$ cat config.mk
export PLATFORM = ihp-sg13g2
export DESIGN_NAME = mmio_interval_timer
export DESIGN_NICKNAME = d
export VERILOG_FILES = /design/src/rtl/mmio_interval_timer_pkg.sv /design/src/rtl/mmio_interval_timer_tick_gen.sv /design/src/rtl/mmio_interval_timer.sv
export SDC_FILE = /design/constraint.sdc
export NUM_CORES = 1
export LEC_CHECK = 0
export CAP_MARGIN = 5
export CELL_PAD_IN_SITES_DETAIL_PLACEMENT = 1
export CELL_PAD_IN_SITES_GLOBAL_PLACEMENT = 2
export CORE_MARGIN = 20
export CORE_UTILIZATION = 41
export DETAILED_ROUTE_END_ITERATION = 16
export DONT_BUFFER_PORTS = 1
export PLACE_DENSITY_LB_ADDON = 0.1
export SLEW_MARGIN = 20
export SYNTH_ARGS = -nofsm -noshare
export SYNTH_HDL_FRONTEND = slang
export SYNTH_HIERARCHICAL = 1
export SYNTH_SLANG_ARGS = --single-unit
$ cat constraint.sdc
create_clock -name Clock -period 1.65 [get_ports Clock]
set_input_delay 0.0825 -clock Clock [delete_from_list [all_inputs] [get_ports Clock]]
set_output_delay 0.0825 -clock Clock [all_outputs]
set_load 0.01 [all_outputs]
$ cat src/rtl/mmio_interval_timer_pkg.sv
// Shared constants for the memory-mapped interval timer: register map,
// CTRL bit positions, bus region decode and FSM state encoding.
package mmio_interval_timer_pkg;

    localparam logic [1:0] REG_LOAD   = 2'd0;
    localparam logic [1:0] REG_CTRL   = 2'd1;
    localparam logic [1:0] REG_COUNT  = 2'd2;
    localparam logic [1:0] REG_STATUS = 2'd3;

    localparam int unsigned CTRL_EN   = 0;
    localparam int unsigned CTRL_AUTO = 1;

    localparam logic [1:0] TIMER_REGION = 2'b11;

    typedef enum logic [1:0] {
        ST_IDLE = 2'd0,
        ST_RUN  = 2'd1,
        ST_DONE = 2'd2
    } state_e;

endpackage

$ cat src/rtl/mmio_interval_timer_tick_gen.sv
// Prescaler: free-runs 0..PRESCALE-1 while enabled and flags the terminal
// count as a one-cycle tick; restart or disable forces it back to 0.
module tick_gen #(
    parameter int unsigned PRESCALE = 50000
) (
    input  logic Clock,
    input  logic Reset,
    input  logic enable,
    input  logic restart,
    output logic tick
);

    localparam int unsigned PW = $clog2(PRESCALE);
    localparam logic [PW-1:0] LAST = PW'(PRESCALE - 1);

    logic [PW-1:0] cnt_q, cnt_d;

    always_comb begin
        cnt_d = cnt_q + PW'(1);
        if (!enable || restart || (cnt_q == LAST)) begin
            cnt_d = '0;
        end
    end

    always_ff @(posedge Clock) begin
        if (Reset) begin
            cnt_q <= '0;
        end else begin
            cnt_q <= cnt_d;
        end
    end

    assign tick = enable && !restart && (cnt_q == LAST);

endmodule

$ cat src/rtl/mmio_interval_timer.sv
// Interval timer in bus region Addr[8:7]=2'b11: LOAD/CTRL/COUNT/STATUS
// registers, run/expiry FSM and a registered read port with 1-cycle latency.
module mmio_interval_timer
    import mmio_interval_timer_pkg::*;
#(
    parameter int unsigned PRESCALE = 50000,
    parameter int unsigned N        = 9
) (
    input  logic         Clock,
    input  logic         Reset,
    input  logic [8:0]   Addr,
    input  logic [N-1:0] Data,
    input  logic         W,
    output logic [N-1:0] Q,
    output logic         Tick,
    output logic         Expired
);

    state_e        state_q;
    logic [N-1:0]  load_q, count_q, q_q, rdata_d;
    logic          en_q, auto_q, expired_q;
    logic          sel, wr, wr_load, wr_ctrl, wr_count, wr_status;
    logic          tick, expire;
    logic          unused_addr;

    assign sel       = (Addr[8:7] == TIMER_REGION);
    assign wr        = W && sel;
    assign wr_load   = wr && (Addr[1:0] == REG_LOAD);
    assign wr_ctrl   = wr && (Addr[1:0] == REG_CTRL);
    assign wr_count  = wr && (Addr[1:0] == REG_COUNT);
    assign wr_status = wr && (Addr[1:0] == REG_STATUS);
    assign unused_addr = ^Addr[6:2];

    // Any CTRL write realigns the prescaler, so a start always gets a full first period.
    tick_gen #(.PRESCALE(PRESCALE)) u_tick_gen (
        .Clock   (Clock),
        .Reset   (Reset),
        .enable  (state_q == ST_RUN),
        .restart (wr_ctrl),
        .tick    (tick)
    );

    // A same-cycle COUNT or CTRL write overrides the tick; reset suppresses it.
    assign expire = tick && (count_q == '0) && !wr_count && !wr_ctrl && !Reset;

    always_comb begin
        rdata_d = '0;
        if (sel) begin
            case (Addr[1:0])
                REG_LOAD:   rdata_d = load_q;
                REG_CTRL:   rdata_d = {{(N-2){1'b0}}, auto_q, en_q};
                REG_COUNT:  rdata_d = count_q;
                default:    rdata_d = {{(N-1){1'b0}}, expired_q};
            endcase
        end
    end

    always_ff @(posedge Clock) begin
        if (Reset) begin
            state_q   <= ST_IDLE;
            load_q    <= '0;
            count_q   <= '0;
            en_q      <= 1'b0;
            auto_q    <= 1'b0;
            expired_q <= 1'b0;
            q_q       <= '0;
        end else begin
            q_q <= rdata_d;
            if (wr_load) begin
                load_q <= Data;
            end
            if (wr_status && Data[0]) begin
                expired_q <= 1'b0;
            end
            if (expire) begin
                expired_q <= 1'b1;
            end
            if (wr_ctrl) begin
                en_q   <= Data[CTRL_EN];
                auto_q <= Data[CTRL_AUTO];
                if (Data[CTRL_EN]) begin
                    count_q <= load_q;
                    state_q <= ST_RUN;
                end else begin
                    state_q <= ST_IDLE;
                end
            end else if (wr_count) begin
                count_q <= Data;
            end else if (tick) begin
                if (count_q != '0) begin
                    count_q <= count_q - N'(1);
                end else if (auto_q) begin
                    count_q <= load_q;
                end else begin
                    en_q    <= 1'b0;
                    state_q <= ST_DONE;
                end
            end
        end
    end

    assign Q       = q_q;
    assign Tick    = expire;
    assign Expired = expired_q;

endmodule

* Word-level counts from Yosys, hierarchy flattened *
Index checks and enable logic that the tools add are counted.

storage, ports and cells
  flip-flop bits (word level) = 48
  bits of input ports = 21
  output and inout port bits = 11
  logic and storage cells = 70

cells by class
  add/subtract/negate cells = 2
  equal/unequal tests = 10
  muxes and demuxes = 20
  bitwise gates (word level) = 1
  reduce and logical (&&, ||, !) cells = 29

operators with widths
  operator                                                count
  2-to-1 mux 9 bit                                        6
  one-hot mux 9 bit (3 select lines)                      1
  adder 16 x 1 -> 16 bit (second input constant)          1
  == test 16 bit (second input constant)                  1
  logical AND 1 bit                                       12
  2-to-1 mux 2 bit                                        5
  zero test 9 bit                                         1
  nonzero test 9 bit                                      1
  subtractor 9 x 1 -> 9 bit (second input constant)       1
  2-to-1 mux 1 bit                                        8
  == test 2 bit (second input constant)                   3
  inequality test 2 x 1 -> 1 bit (second input constant)  3
  == test 2 x 1 -> 1 bit (second input constant)          2
  zero test 1 bit                                         4
  AND reduction 4 bit                                     1
  nonzero test 2 bit                                      2
  nonzero test 4 bit                                      1
  OR reduction 2 bit                                      2
  AND reduction 3 bit                                     1
  nonzero test 3 bit                                      1
  zero test 2 bit                                         1
  logical OR 1 bit                                        2
  inequality test 2 bit (second input constant)           1
  inverter 1 bit                                          1

* Depth between registers and ports, before layout *
Gate-level depths: netlist of the first run.

  depth after elaboration = 11
  mapped depth = 13
  mapped depth without buffers = 9

* Cells and area by module *
The synthesis of the first run kept the hierarchy.

by module, submodules not included
  module               instances  cells each  area an instance (um2)  sequential area each (um2)
  mmio_interval_timer  1          216         3320.0                  1518.7
  tick_gen             1          86          1522.3                  783.8

* Worst setup path after synthesis of the first run *
Ideal clock, no wire load.

  path kind = input to register
  start = in Addr[1]
  end = reg count_q[1]
  library setup time = 0.126 ns
  arrival = 1.268 ns
  required time = 1.524 ns
  slack = 0.256 ns
  stages = 13
  path buffers = 4
  cell sequence = buf_4 > nand2b_1 > or2_1 > buf_2 > inv_1 > nand2b_1 > nor3_1 > a21oi_1 > a221oi_1 > buf_4 > buf_16 > nand3_1 > a21oi_1

on the way
  word-level cells in the longest chain between the ends = 7
  elaborated cells between the ends (all ways) = 13
  classes of those cells = eq/ne (3); mux (2); reduce/logical (8)

RTL lines
  what                                  RTL line                            source
  start: declaration                    mmio_interval_timer.sv:11           input logic [8:0] Addr,
  == test 2 x 1 -> 1 bit                mmio_interval_timer.sv:29           assign wr_ctrl = wr && (Addr[1:0] == REG_CTRL);
  logical AND 1 bit                     mmio_interval_timer.sv:29
  named net wr_ctrl                     mmio_interval_timer.sv:22           logic sel, wr, wr_load, wr_ctrl, wr_count, wr_status;
  zero test 1 bit                       mmio_interval_timer_tick_gen.sv:33  assign tick = enable && !restart && (cnt_q == LAST);
  logical AND 1 bit (2 in series)       mmio_interval_timer_tick_gen.sv:33
  named net tick                        mmio_interval_timer.sv:23           logic tick, expire;
  nonzero test 3 bit (no source line)   -
  AND reduction 3 bit (no source line)  -
  end signal: assignment                mmio_interval_timer.sv:82           count_q <= load_q;
  end signal: assignment                mmio_interval_timer.sv:88           count_q <= Data;
  end signal: assignment                mmio_interval_timer.sv:91           count_q <= count_q - N'(1);
  end: declaration                      mmio_interval_timer.sv:20           logic [N-1:0] load_q, count_q, q_q, rdata_d;

The timed path passes the listed nets, and every way through them passes these cells.
A chain may end at the register's enable or synchronous reset.

* Worst setup path in the final report of the first run *
  start = reg count_q[2]
  end = out Tick

on the way
  word-level cells in the longest chain between the ends = 5

RTL lines
  what                             RTL line                   source
  zero test 9 bit                  mmio_interval_timer.sv:44  assign expire = tick && (count_q == '0) && !wr_count && !wr_ctrl && !Reset;
  logical AND 1 bit (4 in series)  mmio_interval_timer.sv:44
  end: declaration                 mmio_interval_timer.sv:15  output logic Tick,

Every way passes these cells.

==> impl_metrics.tcl, run 1 <==
set metrics [dict create \
    status "finished, final reports clean" \
    synth_most_common_cell "dfrbpq_1" \
    grt_max_degree 18 \
    criticalPathCategory "reg -> out" \
    seq_area_frac_synth_pct 47.5 \
    synth_top_area_share_pct 47.5 \
    fin_crit_sh_pct 92.6 \
    period_minus_slack_ns 1.53 \
    cts_buffers 9 \
    io_buffers 0 \
    drt_iter0_markers 122 \
    grtUsageTotal_pct 6.24 \
    yosysWarnings 4 \
    timing.rr.end "count_q[4]" \
    ctsRootBufferMaster "buf_4" \
    p_leak_nw 355 \
    metal2_usage_pct 14.8 \
    cp.arrival_ns 1.45 \
    pre_cts_ws_ns 0.167 \
    n_fill_cell 830 \
    rrSetupSlack_ns 0.21 \
    clockBufferDepth 2 \
    critPathMaxFanout 6 \
    finalSetupTns_ns 0 \
    skew_ns 0.00879 \
    crit_chain "or4_1 -> nor4_2 -> buf_1 -> and3_1 -> and3_1" \
    end_kind "output pin" \
    slowest_delay_ns 0.26 \
    whs_ns 0.00859 \
    hold_path_end "Q[5]" \
    cts_tree "done" \
    dieWidth_microns 149 \
    ant_nets 0 \
    dp_cells 354 \
    hold_viol_final 0 \
    wl_mm 9.69 \
    syn-cell-area_sq_mm 0.00484 \
    viasPerCell 5.69 \
    worst_pin_slew_ns 0.296 \
    p_per_area_mw_per_mm2 385 \
    cp-start-kind "register" \
    holdPathStages 3 \
    die_area_sq_mm 0.0221 \
    synth-main-ff-cell "dfrbpq_1" \
    fin_ws_ns 0.121 \
    ys_ff_latch 47 \
    max_cap_violations 0 \
    drv_slew 0 \
    via_count 2145 \
    crit_top_cell "and3_1" \
    row_count 28 \
    antennaDiodeCount 0 \
    grtUsagemetal4_pct 0 \
    dieHeight_microns 149 \
    metal3_usage_pct 10.6 \
    final_nets 399 \
    numClockSinks 47 \
    drv_fanout 0 \
    required_ns 1.57 \
    start_util_pct 42.2 \
    htree_levels 3 \
    dr.pass1.iters 4 \
    core_area_sq_mm 0.0115 \
    yosys-top-cells-area "dfrbpq_1, a21oi_1, xnor2_1, nand2_1, nor2_1" \
    cp.buffers_inverters 1 \
    yosys.area.top_type "dfrbpq_1" \
    finalNonFillerCells 377 \
    max_slew_margin_pct 88.2 \
    ir_drop_uv 2420 \
    io_pins 32 \
    slowest_stage "or4_1" \
    path_delay_family "simple AND/OR/NAND/NOR gates" \
    hp-start "Addr[1]" \
    drive_gt1_share_pct 6.37 \
    final_util_pct 47.6 \
    hpwl_mm 6.93 \
    syn_inst 302 \
    cts.clk_slew.worst_paths_ns 0.05 \
    tap-cell-count 0 \
    yosys-top-cells-count "dfrbpq_1, nand2_1, a21oi_1" \
    finalSetupViolCount 0 \
    gr-total-overflow 0 \
    syn_area_per_cell_sq_um 16.0 \
    reg2reg_depth 9 \
    top_usage_layer "Metal2" \
    area_growth_pct 12.8 \
    drc 0 \
    wl_per_cell_microns 25.7 \
    antenna_found_initial 0 \
    hp-class "in -> reg" \
    synth.distinct_cells 35 \
    insertion_delay_ns 0.24 \
    first_global_vias 2337 \
    grt_pass1_wl_mm 15.1 \
    max_freq_mhz 654 \
    rsz0062_at_grt "no" \
    reg2reg_from "u_tick_gen/cnt_q[7]" \
    place.gp.congestion 0.488 \
]
[registers in the layout (all words and copies together) (netlist names)]
name / cells
Expired: 1
Q: 9
auto_q: 1
count_q: 9
en_q: 1
load_q: 9
state_q: 1
u_tick_gen/cnt_q: 16
[layer usage]
| layer | part of all wire (%) | routed length, microns |
|---|---|---|
| Metal5 | 0 | 0 |
| Metal4 | 0.54 | 52 |
| Metal3 | 48 | 4610 |
| Metal2 | 52 | 5030 |
[kinds of logic (layout without fill, tap and decap cells)]
logic type	count (synthesis)	count (layout)	synth area share, %
other	2	47	0.300
buffers and inverters	32	62	6.18
DFF	47	47	47.5
xor gates and xnor gates	19	19	5.70
muxes	4	4	1.91
AOI/OAI and AO/OA	61	61	12.4
and+or+nand+nor	137	137	26.0
[final cells by class]
class / count / area (sq um) / share of cell area, %
Clock buffer: 9 / 131 / 2.39
Multi-Input combinational cell: 221 / 2230 / 40.9
Clock inverter: 1 / 5.44 / 0.0996
Sequential cell: 47 / 2300 / 42.1
Timing Repair Buffer: 35 / 356 / 6.51
Inverter: 17 / 94.3 / 1.73
Tie cell: 47 / 341 / 6.24
[worst min-delay path: stages]
cell and delay [ns]:
and2_1 0.06, a21oi_1 0.04, nor2_1 0.03
[stage by stage]
stage                     power, W  area [sq um]
after floorplan            0.00163          5170
after global placement     0.00164          5120
after detailed placement   0.00164          5120
after CTS                  0.00212          5420
after global routing       0.00218          5460
final                      0.00210          5460
[cell usage in the layout (no fill, tap or decap)]
cell	synthesis	final
dfrbpq_1	47	47
tiehi	2	47
nand2_1	30	30
a21oi_1	28	28
nor2_1	23	23
buf_1	7	23
inv_1	16	17
o21ai_1	17	17
xnor2_1	16	16
nand4_1	11	11
dlygate4sd3_1	0	11
nor2_2	10	10
nand2b_1	9	9
nor3_1	10	9
a22oi_1	9	9
buf_4	3	9
and2_1	8	8
nor4_1	8	8
nand3_1	7	7
and3_1	5	5
or2_1	4	4
nor2b_1	4	4
nand3b_1	4	4
a21o_1	4	4
xor2_1	3	3
mux2_1	3	3
or3_1	2	2
a221oi_1	2	2
inv_2	1	1
or4_1	1	1
nor4_2	1	1
mux4_1	1	1
a21oi_2	1	1
buf_2	2	1
nor3_2	0	1
[how the worst max path moves through the flow]
stage          slack (ns)          to                start  cells after the start
2_1_floorplan        0.26  count_q[1]              Addr[1]                     13
4_1_cts              0.11        Tick           count_q[2]                      5
3_3_place_gp         0.16  count_q[8]  u_tick_gen/cnt_q[7]                      9
5_1_grt              0.01        Tick           count_q[2]                      5
3_5_place_dp         0.17  count_q[4]  u_tick_gen/cnt_q[5]                      9
6_report             0.12        Tick           count_q[2]                      5
[repair_timing]
action	in CTS	in global routing
endpoints found under the hold margin	16	2
hold buffers	10	1
gates resized for setup	0	2
endpoints found under the setup margin	0	4
setup buffers	0	0
[power by group]
part           switching (W)  internal (W)
clock               0.000259      0.000203
combinational      0.0000557     0.0000412
sequential        0.00000312       0.00154
total               0.000318       0.00179
(Power assumes the default switching activity.)
==> inputs of run 2 (changes only) <==
Settings changed: CORE_ASPECT_RATIO from default to 1.1, SETUP_SLACK_MARGIN from default to 0.2, SYNTH_HIERARCHICAL 1 to default.
==> run 2 against run 1 <==
Net effect:
- synthesized cell count is 7.6% lower
- sequential power hardly changed
- synthesized area fell by 6.7%
- sequential share of layout area increased by 1.0 points
- core utilization is 3.0 points higher
- non-clock buffer count increased by 7
- wire length fell by 6.0%
- maximum frequency increased by 8.0%
==> impl_metrics.tcl, run 2 <==
set metrics [dict create \
    status "finished, final reports clean" \
    rrSetupSlack_ns 0.23 \
    cts_tree "done" \
    finalSetupTns_ns 0 \
    clockBufferDepth 2 \
    crit_path_start "u_tick_gen.cnt_q[6]" \
    worst_pin_slew_ns 0.324 \
    syn_inst 279 \
    n_fill_cell 748 \
    core_area_sq_mm 0.0106 \
    place.gp.congestion 0.471 \
    syn_area_per_cell_sq_um 16.2 \
    row_count 28 \
    dp_cells 332 \
    wl_per_cell_microns 24.9 \
    antennaDiodeCount 0 \
    rsz0062_at_grt "yes" \
    yosys-top-cells-area "dfrbpq_1, nor2_1, nand2_1, a21oi_1, xor2_1" \
    antenna_found_initial 0 \
    syn-cell-area_sq_mm 0.00452 \
    hp-class "in -> reg" \
    dr.pass1.iters 4 \
    dr_wl_metal4_microns 106 \
    period_minus_slack_ns 1.42 \
    io_pins 32 \
    regMostFlops "u_tick_gen.cnt_q" \
    hpwl_mm 6.44 \
    grt_max_degree 17 \
    wl_metal2_mm 5.55 \
    start_util_pct 42.7 \
    crit_end "count_q[1]" \
    max_cap_violations 0 \
    drv_slew 0 \
    final_cell_mix "tiehi, dfrbpq_1, nor2_1, nand2_1" \
    finalNonFillerCells 365 \
    ctsRootBufferMaster "buf_4" \
    synth-main-ff-cell "dfrbpq_1" \
    viasPerCell 5.67 \
    wl_mm 9.10 \
    ir_drop_uv 5290 \
    yosys.area.top_type "dfrbpq_1" \
    numClockSinks 47 \
    finalSetupViolCount 0 \
    drive_gt1_share_pct 6.03 \
    seq_area_frac_synth_pct 51.0 \
    cp-start-kind "register" \
    synth.distinct_cells 29 \
    htree_levels 3 \
    gr-total-overflow 0 \
    hold_viol_final 0 \
    final_util_pct 50.5 \
    criticalPathCategory "reg -> reg" \
    first_global_vias 2076 \
    grtUsageTotal_pct 6.04 \
    reg2reg_from "u_tick_gen.cnt_q[6]" \
    grt_pass1_wl_mm 13.7 \
    p_leak_nw 309 \
    via_count 2070 \
    cp.arrival_ns 1.51 \
    fin_crit_sh_pct 85.8 \
    required_ns 1.74 \
    timing.rr.end "count_q[1]" \
    insertion_delay_ns 0.24 \
    die_area_sq_mm 0.0210 \
    cts.clk_slew.worst_paths_ns 0.05 \
    dieHeight_microns 150 \
    cts_buffers 9 \
    final_common_cell "tiehi" \
    drc 0 \
    dieWidth_microns 140 \
    reg2reg_depth 8 \
    end_kind "register" \
    drv_fanout 0 \
    max_slew_margin_pct 87.1 \
    synth_most_common_cell "dfrbpq_1" \
    ys_ff_latch 47 \
    synth_top_area_share_pct 51.0 \
    drt_iter0_markers 107 \
    area_growth_pct 18.2 \
    critPathMaxFanout 5 \
    final_nets 387 \
    yosysWarnings 1 \
    io_buffers 0 \
    seq_area_sq_mm 0.00231 \
    skew_ns 0.00679 \
    largest_reg_flops 16 \
    yosys-top-cells-count "dfrbpq_1, nor2_1, nand2_1" \
    p_per_area_mw_per_mm2 402 \
    multi_input_area_sq_mm 0.00204 \
    max_freq_mhz 707 \
    metal3WireLength_mm 3.44 \
    tap-cell-count 0 \
    ant_nets 0 \
]
-- run 2: cell types whose count changed after synthesis, sizes merged, moves of 4 or more --
cell and delta:
nand3b -4, xnor2 -9, and2 +6, nor4 -6, mux2 +5, xor2 +8, nand3 +8, nor3 -7
a22oi -5, a21oi -6, o21ai -6, nand4 -6
-- run 2: power by group --
| part | switching, W | internal (W) | total, W |
|---|---|---|---|
| clock | 0.000248 | 0.000202 | 0.000451 |
| sequential | 0.00000537 | 0.00155 | 0.00155 |
| combinational | 0.0000788 | 0.0000664 | 0.000145 |
| total | 0.000332 | 0.00182 | 0.00215 |
-- run 2: what timing repair did --
action / 4_1_cts / 5_1_grt
setup endpoints to repair: 9 / 12
resized for setup: 0 / 9
pin swaps: 3 / 5
gates cloned: 0 / 0
setup buffers: 6 / 3
endpoints found under the hold margin: 16 / 3
hold buffers: 10 / 2
-- run 2: worst min path at each step --
stage                      end  depth (start not counted)    start
global placement    count_q[5]                          1    Reset
CTS                       Q[4]                          2  Addr[1]
global route              Q[0]                          2  Addr[8]
floorplan               auto_q                          2  Data[1]
finish                    Q[6]                          3  Addr[1]
detailed placement  count_q[5]                          1    Reset
-- run 2: final cells by class --
| cell class | count | area share, % |
|---|---|---|
| Sequential cell | 47 | 43.2 |
| Tie cell | 47 | 6.39 |
| Inverter | 17 | 1.73 |
| Multi-Input combinational cell | 202 | 38.2 |
| Clock inverter | 1 | 0.102 |
| Clock buffer | 9 | 2.45 |
| Timing Repair Buffer | 42 | 7.99 |
-- run 2: kinds of logic after synthesis --
family	after synthesis	synth area share, %
AOI/OAI and AO/OA	44	9.68
DFF	47	51.0
xor gates and xnor gates	18	5.79
other	1	0.161
muxes	9	4.06
buffers and inverters	29	4.06
and+or+nand+nor	131	25.3
-- run 2: critical path, cell delays in order (launching register included) --
cell	delay [ns]
dfrbpq_1	0.20
inv_1	0.06
nor4_1	0.21
nand4_1	0.17
o21ai_1	0.19
buf_1	0.12
buf_1	0.12
nand2_1	0.07
a221oi_1	0.13
-- run 2: routing by layer --
metal / vias up / track usage (%) / share of wire [%]
Metal5: - / 0 / 0
Metal4: 0 / 0 / 1.2
Metal3: 30 / 7.99 / 38
Metal2: 932 / 17.5 / 61
Metal1: 1108 / - / -
-- run 2: through the flow --
| stage | setup WS, ns | total power [W] | hold WS, ns | area (sq um) |
|---|---|---|---|---|
| 2_1_floorplan | 0.267 | 0.00166 | 0.188 | 4850 |
| 3_3_place_gp | 0.110 | 0.00168 | 0.155 | 4900 |
| 3_5_place_dp | 0.0566 | 0.00168 | 0.155 | 4900 |
| 4_1_cts | 0.222 | 0.00215 | 0.00432 | 5240 |
| 5_1_grt | 0.144 | 0.00222 | 0.00459 | 5340 |
| 6_report | 0.235 | 0.00215 | 0.0130 | 5340 |
==> inputs of run 3 (changes only) <==
Settings changed: ABC_AREA from default to 1, CORE_UTILIZATION 41 to 25, SETUP_SLACK_MARGIN 0.2 to 0.1.
==> run 3 against run 2 <==
Net effect:
- synthesized cell count up 8.6%
- core utilization down 19 points
- clock skew down 0.0027 ns
- setup slack worse by 0.070 ns
- worst hold slack better by 0.032 ns
- critical endpoint is now count_q[8]
- highest routed layer unchanged
==> impl_metrics.tcl, run 3 <==
set metrics [dict create \
    status "finished, final reports clean" \
    required_ns 1.77 \
    cts_buffers 9 \
    ant_nets 0 \
    htree_levels 3 \
    cp.arrival_ns 1.60 \
    yosys-top-cells-count "nor2_1, dfrbpq_1, inv_1" \
    gr-total-overflow 0 \
    syn_inst 303 \
    ctsRootBufferMaster "buf_4" \
    hold_viol_final 0 \
    hpwl_mm 7.20 \
    fin_ws_ns 0.165 \
    die_area_sq_mm 0.0300 \
    max_cap_violations 0 \
    drc 0 \
    crit_chain "nor2_2 -> nand4_1 -> nor2_2 -> nand2b_2 -> nor2_2 -> nand3_1 -> buf_1 -> o21ai_1 -> nand2_2 -> buf_8 -> inv_8 -> nor2_1 -> nor2_1" \
    io_pins 32 \
    pre_cts_ws_ns 0.133 \
    slowest_delay_ns 0.20 \
    largest_reg_flops 16 \
    final_cell_mix "nor2_1, tiehi, dfrbpq_1, inv_1, o21ai_1" \
    critPathMaxFanout 8 \
    postLayoutCellArea_sq_mm 0.00539 \
    grt_pass1_wl_mm 15.6 \
    fin_crit_sh_pct 90.0 \
    end_kind "register" \
    crit_top_cell "nor2_2" \
    synth.distinct_cells 27 \
    grt_max_degree 9 \
    criticalPathCategory "reg -> reg" \
    clockBufferDepth 2 \
    synth-main-ff-cell "dfrbpq_1" \
    finalSetupTns_ns 0 \
    placed_cell_area_sq_mm 0.00491 \
    antenna_found_initial 0 \
    viasPerCell 5.39 \
    p_leak_nw 722 \
    yosys-top-cells-area "dfrbpq_1, nor2_1, o21ai_1, inv_1, a21oi_1" \
    wl_mm 9.94 \
    syn_area_per_cell_sq_um 14.6 \
    grtUsageTotal_pct 4.77 \
    area_growth_pct 21.6 \
    rsz0062_at_grt "yes" \
    cts.clk_slew.worst_paths_ns 0.05 \
    whs_ns 0.0454 \
    finalSetupViolCount 0 \
    drv_fanout 0 \
    cp.buffers_inverters 3 \
    row_count 36 \
    dieHeight_microns 180 \
    slowest_stage "dfrbpq_2" \
    antennaDiodeCount 0 \
    cts_tree "done" \
    seq_area_frac_synth_pct 51.9 \
    max_slew_margin_pct 88.5 \
    wl_per_cell_microns 24.8 \
    yosysWarnings 1 \
    skew_ns 0.00408 \
    path_delay_family "simple AND/OR/NAND/NOR gates" \
    io_buffers 0 \
    core_area_sq_mm 0.0172 \
    cp-start-kind "register" \
    ir_drop_uv 3380 \
    via_count 2163 \
    worst_pin_slew_ns 0.288 \
    final_common_cell "nor2_1" \
    drv_slew 0 \
    drt_iter0_markers 74 \
    period_minus_slack_ns 1.48 \
    synth_most_common_cell "nor2_1" \
    insertion_delay_ns 0.24 \
    regMostFlops "u_tick_gen.cnt_q" \
    max_freq_mhz 673 \
    dieWidth_microns 167 \
    syn-cell-area_sq_mm 0.00443 \
    first_global_vias 2325 \
    tap-cell-count 0 \
    dr.pass1.iters 4 \
    yosys.area.top_type "dfrbpq_1" \
    ys_ff_latch 47 \
    synth_top_area_share_pct 51.9 \
    drive_gt1_share_pct 8.98 \
    hp-class "in -> reg" \
    place.gp.congestion 0.472 \
    start_util_pct 25.7 \
    n_fill_cell 1297 \
    final_nets 423 \
    p_per_area_mw_per_mm2 405 \
    numClockSinks 47 \
]
run 3: final cells by class:
class                           count  area (sq um)  area share, %
Clock buffer                        9           131           2.42
Clock inverter                      1          5.44          0.101
Inverter                           44           259           4.81
Multi-Input combinational cell    204          1840           34.1
Sequential cell                    47          2310           42.8
Tie cell                           47           341           6.33
Timing Repair Buffer               49           510           9.46
run 3: where the power goes:
part | internal, W | switching (W) | total, W
clock | 0.000203 | 0.000266 | 0.000469
combinational | 0.0000599 | 0.0000958 | 0.000156
sequential | 0.00155 | 0.00000558 | 0.00156
total | 0.00181 | 0.000367 | 0.00218
run 3: metal layers:
layer / wire (microns) / track usage, % / share of wire (%) / vias up
Metal5: 0 / 0 / 0 / -
Metal4: 21 / 0 / 0.21 / 0
Metal3: 4160 / 7.05 / 42 / 8
Metal2: 5770 / 12.8 / 58 / 956
Metal1: - / - / - / 1199
run 3: path summary, 6_finish.rpt:
| check | to | depth (start not counted) | startpoint | slack [ns] |
|---|---|---|---|---|
| setup / recovery | count_q[8] | 13 | count_q[0] | 0.17 |
| hold / removal | Q[1] | 3 | Addr[1] | 0.05 |
| setup reg to reg | count_q[8] | 13 | count_q[0] | 0.17 |
| hold reg to reg | u_tick_gen.cnt_q[0] | 1 | u_tick_gen.cnt_q[0] | 0.29 |
run 3: kinds of logic after synthesis:
kind of cell	synth area share, %
AND/OR/NAND/NOR	25.1
other	0.164
flip-flops	51.9
XOR/XNOR	0.982
AO/OA/AOI/OAI	15.1
buffers and inverters	6.80
run 3: per-stage QoR:
| stage | total power (W) | cells | utilization [%] |
|---|---|---|---|
| 2_1_floorplan | 0.00165 | 349 | - |
| 3_3_place_gp | 0.00170 | 368 | 28.5 |
| 3_5_place_dp | 0.00170 | 368 | 28.5 |
| 5_1_grt | 0.00228 | 401 | 31.3 |
| 6_report | 0.00218 | 401 | 31.3 |
| 4_1_cts | 0.00220 | 392 | 30.5 |
run 3: what timing repair did:
action / 4_1_cts / 5_1_grt
hold buffers: 11 / 1
setup buffers: 3 / 8
setup endpoints to repair: 1 / 10
cloned: 0 / 0
resized for setup: 2 / 12
hold endpoints to repair: 13 / 1
pin swaps: 1 / 8
run 3: worst reg2reg max path, stage by stage, from the launching register on:
cell and delay [ns]:
dfrbpq_2 0.20, nor2_2 0.07, nand4_1 0.16, nor2_2 0.09, nand2b_2 0.07, nor2_2 0.07
nand3_1 0.11, buf_1 0.10, o21ai_1 0.10, nand2_2 0.13, buf_8 0.11, inv_8 0.04
nor2_1 0.04, nor2_1 0.06
